File: src/rtl/uart_avmm_driver.sv
// uart_avmm_driver
//   Avalon-MM initiator for the uart_core 8-bit register slave
//   (addr 0 TX data, addr 1 status {busy,ready}, addr 2 RX data).
//   Outgoing bytes are buffered in a TX FIFO and written only after a status
//   poll reports ready. An irq_i pulse schedules a read of the RX data
//   register. The received byte is pushed into an RX FIFO.
//
// Ports
//   clk_i, arst_n_i            clock, asynchronous active-low reset
//   tx_data_i/valid_i/ready_o  outgoing byte stream (ready = TX FIFO not full)
//   rx_data_o/valid_o/ready_i  received byte stream (first-word fall-through)
//   irq_i                      1-cycle RX-byte-complete pulse from uart_core
//   avm_*                      Avalon-MM initiator to uart_core
//   rx_overrun_o               sticky: a received byte was lost
//   ovr_cnt_o                  saturating overrun event count, present only
//                              when UART_DRV_OVR_CNT_EN is defined
//
// Build option
//   UART_DRV_OVR_CNT_EN  adds ovr_cnt_o and its counter

module uart_avmm_driver #(
    parameter int unsigned TX_DEPTH   = 8,
    parameter int unsigned RX_DEPTH   = 8,
    parameter int unsigned RD_LATENCY = 1,
    parameter int unsigned POLL_GAP   = 2
) (
    input  logic       clk_i,
    input  logic       arst_n_i,
    input  logic [7:0] tx_data_i,
    input  logic       tx_valid_i,
    output logic       tx_ready_o,
    output logic [7:0] rx_data_o,
    output logic       rx_valid_o,
    input  logic       rx_ready_i,
    input  logic       irq_i,
    output logic [3:0] avm_address_o,
    output logic       avm_byteenable_o,
    output logic       avm_read_o,
    output logic       avm_write_o,
    output logic [7:0] avm_writedata_o,
    input  logic [7:0] avm_readdata_i,
`ifdef UART_DRV_OVR_CNT_EN
    output logic [7:0] ovr_cnt_o,
`endif
    output logic       rx_overrun_o
);

    localparam int unsigned TX_AW = $clog2(TX_DEPTH);
    localparam int unsigned RX_AW = $clog2(RX_DEPTH);
    localparam int unsigned GAP_W = (POLL_GAP < 1) ? 1 : $clog2(POLL_GAP + 1);

    localparam logic [TX_AW:0] TX_FULL_CNT = (TX_AW + 1)'(TX_DEPTH);
    localparam logic [RX_AW:0] RX_FULL_CNT = (RX_AW + 1)'(RX_DEPTH);

    localparam logic [2:0] S_IDLE      = 3'd0;
    localparam logic [2:0] S_RX_RD     = 3'd1;
    localparam logic [2:0] S_RX_WAIT   = 3'd2;
    localparam logic [2:0] S_POLL_RD   = 3'd3;
    localparam logic [2:0] S_POLL_WAIT = 3'd4;
    localparam logic [2:0] S_TX_WR     = 3'd5;

    logic [2:0]       state_q, state_d;
    logic [1:0]       lat_q;
    logic             lat_done;
    logic [GAP_W-1:0] gap_q;
    logic             rx_pend_q;
    logic             overrun_q;
    logic             ovr_event;

    // TX FIFO
    logic [7:0]     tx_mem [TX_DEPTH];
    logic [TX_AW:0] tx_wptr, tx_rptr;
    logic           tx_empty, tx_full, tx_push, tx_pop;

    // RX FIFO
    logic [7:0]     rx_mem [RX_DEPTH];
    logic [RX_AW:0] rx_wptr, rx_rptr;
    logic           rx_empty, rx_full, rx_push, rx_pop;

    assign tx_empty = (tx_wptr == tx_rptr);
    assign tx_full  = ((tx_wptr - tx_rptr) == TX_FULL_CNT);
    assign tx_push  = tx_valid_i && !tx_full;
    assign tx_pop   = (state_q == S_TX_WR);

    assign rx_empty = (rx_wptr == rx_rptr);
    assign rx_full  = ((rx_wptr - rx_rptr) == RX_FULL_CNT);
    assign rx_pop   = rx_ready_i && !rx_empty;

    assign lat_done = (lat_q == 2'(RD_LATENCY));
    assign rx_push  = (state_q == S_RX_WAIT) && lat_done;

    always_ff @(posedge clk_i) begin
        if (tx_push) begin
            tx_mem[tx_wptr[TX_AW-1:0]] <= tx_data_i;
        end
        if (rx_push) begin
            rx_mem[rx_wptr[RX_AW-1:0]] <= avm_readdata_i;
        end
    end

    always_ff @(posedge clk_i or negedge arst_n_i) begin
        if (!arst_n_i) begin
            tx_wptr <= '0;
            tx_rptr <= '0;
            rx_wptr <= '0;
            rx_rptr <= '0;
        end else begin
            if (tx_push) tx_wptr <= tx_wptr + 1'b1;
            if (tx_pop)  tx_rptr <= tx_rptr + 1'b1;
            if (rx_push) rx_wptr <= rx_wptr + 1'b1;
            if (rx_pop)  rx_rptr <= rx_rptr + 1'b1;
        end
    end

    assign tx_ready_o = !tx_full;
    assign rx_valid_o = !rx_empty;
    assign rx_data_o  = rx_empty ? '0 : rx_mem[rx_rptr[RX_AW-1:0]];

    // RX has priority over TX. The RX read is held off while the RX FIFO is
    // full so a captured byte always has a slot.
    always_comb begin
        state_d = state_q;
        case (state_q)
            S_IDLE: begin
                if (rx_pend_q && !rx_full) begin
                    state_d = S_RX_RD;
                end else if (!tx_empty && (gap_q == '0)) begin
                    state_d = S_POLL_RD;
                end
            end
            S_RX_RD:     state_d = S_RX_WAIT;
            S_RX_WAIT:   if (lat_done) state_d = S_IDLE;
            S_POLL_RD:   state_d = S_POLL_WAIT;
            S_POLL_WAIT: if (lat_done) state_d = avm_readdata_i[0] ? S_TX_WR : S_IDLE;
            S_TX_WR:     state_d = S_IDLE;
            default:     state_d = S_IDLE;
        endcase
    end

    // lat_q counts cycles since the read strobe; 1 on the first wait cycle.
    always_ff @(posedge clk_i or negedge arst_n_i) begin
        if (!arst_n_i) begin
            state_q <= S_IDLE;
            lat_q   <= '0;
            gap_q   <= '0;
        end else begin
            state_q <= state_d;
            if ((state_q == S_RX_RD) || (state_q == S_POLL_RD)) begin
                lat_q <= 2'd1;
            end else if ((state_q == S_RX_WAIT) || (state_q == S_POLL_WAIT)) begin
                lat_q <= lat_q + 2'd1;
            end
            if (tx_pop) begin
                gap_q <= GAP_W'(POLL_GAP);
            end else if (gap_q != '0) begin
                gap_q <= gap_q - 1'b1;
            end
        end
    end

    // A second irq while a byte is still pending loses the earlier byte. In
    // RX_RD the pending byte is being read, so an irq there only re-arms
    // rx_pend (set wins over clear) and is not an overrun.
    assign ovr_event = irq_i && rx_pend_q && (state_q != S_RX_RD);

    always_ff @(posedge clk_i or negedge arst_n_i) begin
        if (!arst_n_i) begin
            rx_pend_q <= 1'b0;
            overrun_q <= 1'b0;
        end else begin
            if (irq_i) begin
                rx_pend_q <= 1'b1;
            end else if (state_q == S_RX_RD) begin
                rx_pend_q <= 1'b0;
            end
            if (ovr_event) begin
                overrun_q <= 1'b1;
            end
        end
    end

    assign rx_overrun_o = overrun_q;

`ifdef UART_DRV_OVR_CNT_EN
    logic [7:0] ovr_cnt_q;

    always_ff @(posedge clk_i or negedge arst_n_i) begin
        if (!arst_n_i) begin
            ovr_cnt_q <= '0;
        end else if (ovr_event && (ovr_cnt_q != '1)) begin
            ovr_cnt_q <= ovr_cnt_q + 8'd1;
        end
    end

    assign ovr_cnt_o = ovr_cnt_q;
`endif

    // Bus outputs decode directly from the state register. Strobes therefore
    // drop with the asynchronous reset, and the address stays stable through
    // the wait states.
    always_comb begin
        avm_address_o   = '0;
        avm_read_o      = 1'b0;
        avm_write_o     = 1'b0;
        avm_writedata_o = '0;
        case (state_q)
            S_RX_RD: begin
                avm_address_o = 4'd2;
                avm_read_o    = 1'b1;
            end
            S_RX_WAIT: avm_address_o = 4'd2;
            S_POLL_RD: begin
                avm_address_o = 4'd1;
                avm_read_o    = 1'b1;
            end
            S_POLL_WAIT: avm_address_o = 4'd1;
            S_TX_WR: begin
                avm_address_o   = 4'd0;
                avm_write_o     = 1'b1;
                avm_writedata_o = tx_mem[tx_rptr[TX_AW-1:0]];
            end
            default: ;
        endcase
    end

    assign avm_byteenable_o = 1'b1;

endmodule

File: config.mk
export PLATFORM = asap7
export DESIGN_NAME = uart_avmm_driver
export DESIGN_NICKNAME = d
export VERILOG_FILES = /design/src/rtl/uart_avmm_driver.sv
export SDC_FILE = /design/constraint.sdc
export NUM_CORES = 1
export LEC_CHECK = 0
export ABC_AREA = 1
export BUFFER_PORTS_ARGS = -buffer_cell BUFx4_ASAP7_75t_R
export CAP_MARGIN = 5
export CORE_UTILIZATION = 50
export CORNER = BC
export DETAILED_ROUTE_END_ITERATION = 6
export HOLD_SLACK_MARGIN = 8.0
export PLACE_DENSITY = 0.69
export SLEW_MARGIN = 0
export SYNTH_ARGS = -nofsm -noshare
export SYNTH_HDL_FRONTEND = slang
export SYNTH_SLANG_ARGS = --single-unit
File: constraint.sdc
# times in ps, capacitances in fF
create_clock -name clk_i -period 580 [get_ports clk_i]
set_input_delay 29 -clock clk_i [delete_from_list [all_inputs] [get_ports clk_i]]
set_output_delay 29 -clock clk_i [all_outputs]
set_load 1 [all_outputs]
* Yosys cells after proc, flatten, opt, wreduce, memory -nomap -nowiden *
Memories as Yosys holds them, arrays and structs flattened.
Cells that the tools add are included.

word-level totals
  bits in registers = 25
  memory bits (writable) = 128
  bits of input ports = 21
  output and inout bits = 26
  logic and storage cells = 77
  memories = 2

operators by class
  $add $sub $neg = 8
  equal/unequal tests = 14
  muxes and demuxes = 21
  reductions and logical operators = 23

memory list
  name    words  width  rd ports  clocked after memory_dff  wr ports  RTL line  RTL
  rx_mem  8      8      1         0                         1         76        logic [7:0] rx_mem [RX_DEPTH];
  tx_mem  8      8      1         0                         1         71        logic [7:0] tx_mem [TX_DEPTH];

operator list
  kind                   number
  $add A4 B1 Y4 const B  4
  $mux W8                2
  $mux W3                5
  $pmux W3 S5            1
  $eq A4 B4 Y1           2
  $eq A4 B4 Y1 const B   2
  $mux W1                8
  $mux W2                4
  $reduce_bool A2 Y1     4
  $sub A4 B4 Y4          2
  $logic_and A1 B1 Y1    7
  $eq A3 B2 Y1 const B   2
  $eq A3 B3 Y1 const B   2
  $reduce_or A2 Y1       3
  $logic_not A1 Y1       4
  $ne A2 B2 Y1 const B   2
  $pmux W2 S2            1
  $eq A3 B1 Y1 const B   1
  $logic_not A3 Y1       1
  $ne A3 B1 Y1 const B   1
  $ne A3 B3 Y1 const B   1
  $reduce_and A3 Y1      1
  $add A2 B1 Y2 const B  1
  $eq A2 B1 Y1 const B   1
  3 further kinds        4

* Longest topological paths before layout *
  depth after elaboration = 6
  mapped depth = 12
  gate-level depth less buffers = 8

* Worst setup path before layout *
Ideal clock, no wire load.

  kind = register to output
  from = register rx_rptr[0]
  to = output rx_data_o[4]
  data arrival time = 179.8 ps
  data required time = 551.0 ps
  setup slack = 371.2 ps
  stages on the path, launching flop included = 7
  path buffers = 1
  cells stage by stage = DFFASRHQNx1 -> INVx1 -> NOR2x1 -> BUFx2 -> NAND2x1 -> AND4x1 -> NOR2x1

on the way
  longest elaborated chain between the ends = 2
  elaborated cells between the ends (all ways) = 3
  classes of those cells = eq/ne: 1; mux: 1; memory: 1

RTL lines
  what                                                  RTL line  RTL
  from (decl)                                           77        logic [RX_AW:0] rx_wptr, rx_rptr;
  from (signal assigned)                                111       if (rx_pop) rx_rptr <= rx_rptr + 1'b1;
  $mem_v2 Z8 W8 / $eq A4 B4 Y1 (equally long branches)  -
  $mux W8 *                                             117       assign rx_data_o = rx_empty ? '0 : rx_mem[rx_rptr[RX_AW-1:0]];
  to (decl)                                             32        output logic [7:0] rx_data_o,

Mark *: on every way between the ends. The rest lies on a longest branch, timed or not.

* Worst setup path in the final report *
  from = register rx_rptr[0]
  to = output rx_data_o[0]

Same word-level chain as after synthesis.

==> reports/qor.txt <==
status = complete, no violations
Max IR drop VDD = 6130 uV
critical setup path kind = reg2out
CP startpoint kind = flip-flop
Hold WS = 8.43 ps
largest net degree at the start of global routing = 69
Worst Path Arrival = 404 ps
Final nets = 1,039
family with the most delay on the worst path = buffers and inverters
final setup fails = 0
FFs w/ async S/R, synth = 16.3%
Pwr per Cell Area = 18,000 nW/um^2
Die Wd = 18.0 microns
area of the core = 249 sq um
Final GP Congestion = 0.553
CTS Buffer Depth = 2
Unique masters post-synth = 35
CTS tree = built
initial core utilization = 51.1%
routed vias = 8,031
fmax = 2310 MHz
Final Non-Filler Cells = 1,146
io pins = 47
Worst setup EP type = primary output
first-pass iteration count of the detailed router = 4
slowest stage delay, CP = 95 ps
fin. max-slew vios = 0
buffers added on ports = 43
Yosys reg bits = 153
CP Data Required Time = 551 ps
skew final = 6.23 ps
vias per cell = 7.01
DRC viols = 0
total congestion overflow = 0
HP Class = in2reg
CP Cell Sequence = INVx1 -> NOR2x1 -> AO32x1 -> OAI21x1 -> AOI21x1 -> BUFx4
Post-Route Setup TNS = 0 ps
num rows = 58
ys flop type = DFFHQNx1
Area Overhead vs Synth = 7.32%
fin crit share = 74.6%
Slowest cell on crit path = DFFASRHQNx1
max cap viols = 0
Die Height = 18.0 microns
Clock transition at path regs = 16 ps
Seq/Total Area, Yosys = 36.7%
Wirelength per Cell = 2.08 microns
H-tree Lvls = 4
mapped cell area = 127 sq um
Cells after Synth = 971
Root Buffer = BUFx4
latest clock arrival within the worst-skew pair = 65 ps
Synth Area per Inst = 0.131 sq um
Critical Path Fanout Max = 22
Max-slew headroom = 24.0%
worst path bufs/invs = 2
first-pass GRT wire length = 3.72 mm
Inst Count DP = 1,091
Die ar. = 323 sq um
post-detail-place hpwl = 1.64 mm
Post-CTS Setup Bufs = 0
RSZ-0062 raised after global routing = false
Reg2Reg Setup Slack = 221 ps
overall routing resource usage = 9.08%
CTS Sinks = 153
Synthesis Warnings = 1
ant diodes = 0
Fill cells = 1,320
Final Core Density = 54.8%
vias in the first global route = 7,190
ratio of cells with drive above 1 in the final layout = 16.6%
Leak = 76.2 nW
First DRT Iteration DRCs = 115
Fin. Hold Viols = 0
post-route ant nets = 0
post_cts resized = 0
post-route minimum period = 433 ps
Routed WL = 2.38 mm
Num CTS Buffers = 17
worst slew pin tran = 243 ps
## Yosys cell counts, types with 2 or more instances
library cell | n | area [sq um]
NAND2x1 | 152 | 13.3
INVx1 | 143 | 6.25
OAI21x1 | 131 | 15.3
DFFHQNx1 | 128 | 37.3
AO21x1 | 103 | 9.01
NAND3x1 | 65 | 10.4
BUFx2 | 41 | 2.99
NOR2x1 | 26 | 2.27
DFFASRHQNx1 | 25 | 9.48
XOR2x2 | 19 | 3.05
AOI221x1 | 16 | 3.27
AND2x2 | 15 | 1.31
AND3x1 | 13 | 1.14
NAND2x2 | 10 | 1.46
BUFx6f | 9 | 1.31
AOI21x1 | 8 | 0.933
OA21x2 | 8 | 0.816
AND4x1 | 7 | 0.714
BUFx12f | 7 | 1.84
AO221x1 | 6 | 0.875
BUFx3 | 6 | 0.525
XNOR2x2 | 6 | 0.962
AO32x1 | 4 | 0.467
INVx2 | 4 | 0.233
BUFx4f | 3 | 0.350
OA211x2 | 3 | 0.350
XNOR2x1 | 3 | 0.525
INVx3 | 2 | 0.146
NOR2x2 | 2 | 0.292
## worst min-delay path: cells and delay by family
| family | cells | cell delay, ps |
|---|---|---|
| buf+inv | 2 | 45 |
| compound gates | 1 | 10 |
## per-layer routing
metal	global-route usage, %	vias to the layer above	wire length (microns)
M1	-	3196	-
M2	22.1	4448	973
M3	17.8	342	1170
M4	2.41	45	190
M5	2.03	0	50
M6	0	0	0
M7	0	-	0
## what timing repair did
| item | CTS | global route |
|---|---|---|
| setup endpoints to repair | 0 | 0 |
| hold buffers | 20 | 4 |
| endpoints found under the hold margin | 115 | 5 |
## kinds of logic (layout without fill, tap and decap cells)
kind of cell           Yosys count  after routing  share of synthesized area [%]
AND/OR/NAND/NOR                293            293                           24.5
flip-flops                     153            153                           36.7
other                            2             28                         0.0687
XOR/XNOR                        28             28                           3.56
AO/OA/AOI/OAI                  279            279                           24.3
buffers and inverters          216            249                           10.8
## cell type report
| type | count | area (sq um) | share of cell area, % |
|---|---|---|---|
| clock buffer | 21 | 4.11 | 3.01 |
| clock inverter | 10 | 1.43 | 1.04 |
| inverter | 150 | 6.72 | 4.92 |
| multi-input combinational | 600 | 66.8 | 48.8 |
| sequential | 153 | 46.8 | 34.2 |
| tap | 116 | 3.38 | 2.47 |
| tie | 28 | 1.22 | 0.896 |
| timing repair buffer | 68 | 6.28 | 4.60 |
## report_power, final
| group | internal [mW] | total [mW] | switching (mW) |
|---|---|---|---|
| Combinational | 0.526 | 1.22 | 0.690 |
| Sequential | 0.717 | 0.865 | 0.148 |
| Clock | 0.209 | 0.384 | 0.175 |
## cells in the final DEF, fill, tap and decap left out
cell	n
AOI221x1	16
BUFx6f	1
INVx2	4
NAND2x2	10
BUFx10	16
OA21x2	8
BUFx4	44
OA211x2	3
CKINVDCx6p67	1
NAND3x1	65
AO32x1	4
NOR2x2	2
XNOR2x1	3
NOR2x1	26
AOI21x1	8
OR3x2	1
NAND2x1	152
AND2x2	15
AO21x1	103
DFFHQNx1	128
TIEHIx1	26
INVx3	6
INVx6	4
BUFx4f	2
XNOR2x2	6
XOR2x2	19
AND3x1	13
CKINVDCx5p33	1
BUFx24	1
INVx1	143
AO221x1	6
TIELOx1	2
BUFx2	25
OAI21x1	131
NOR3x1	1
OR2x2	1
INVx4	1
AND4x1	7
DFFASRHQNx1	25
## through the flow
step	instance area, sq um	setup slack [ps]	power [mW]
after detailed placement	129	220	2.09
after global placement	129	224	2.08
after CTS	136	150	2.47
final	137	147	2.46
after floorplan	129	371	1.98
after global routing	137	131	2.55
## final timing paths
kind | start | to | cells after the start
min in group asynchronous | arst_n_i | rx_rptr[1]$_DFFE_PN0P_ | 4
max in group asynchronous | arst_n_i | rx_wptr[3]$_DFFE_PN0P_ | 4
worst min register to register | tx_mem[6][2]$_DFFE_PP_ | tx_mem[6][2]$_DFFE_PP_ | 3
worst min-delay path | avm_readdata_i[3] | rx_mem[0][3]$_DFFE_PP_ | 3
worst max register to register | tx_rptr[0]$_DFFE_PN0P_ | tx_wptr[3]$_DFFE_PN0P_ | 8
worst max-delay path | rx_rptr[0]$_DFFE_PN0P_ | rx_data_o[0] | 6
## state kept, by name (all words and copies together), names as in the netlist
name,flops
gap_q,2
tx_wptr,4
lat_q,2
state_q,3
rx_overrun_o,1
tx_mem,64
rx_mem,64
rx_pend_q,1
rx_wptr,4
rx_rptr,4
tx_rptr,4
No activity file was read; power rests on OpenSTA's default activity.
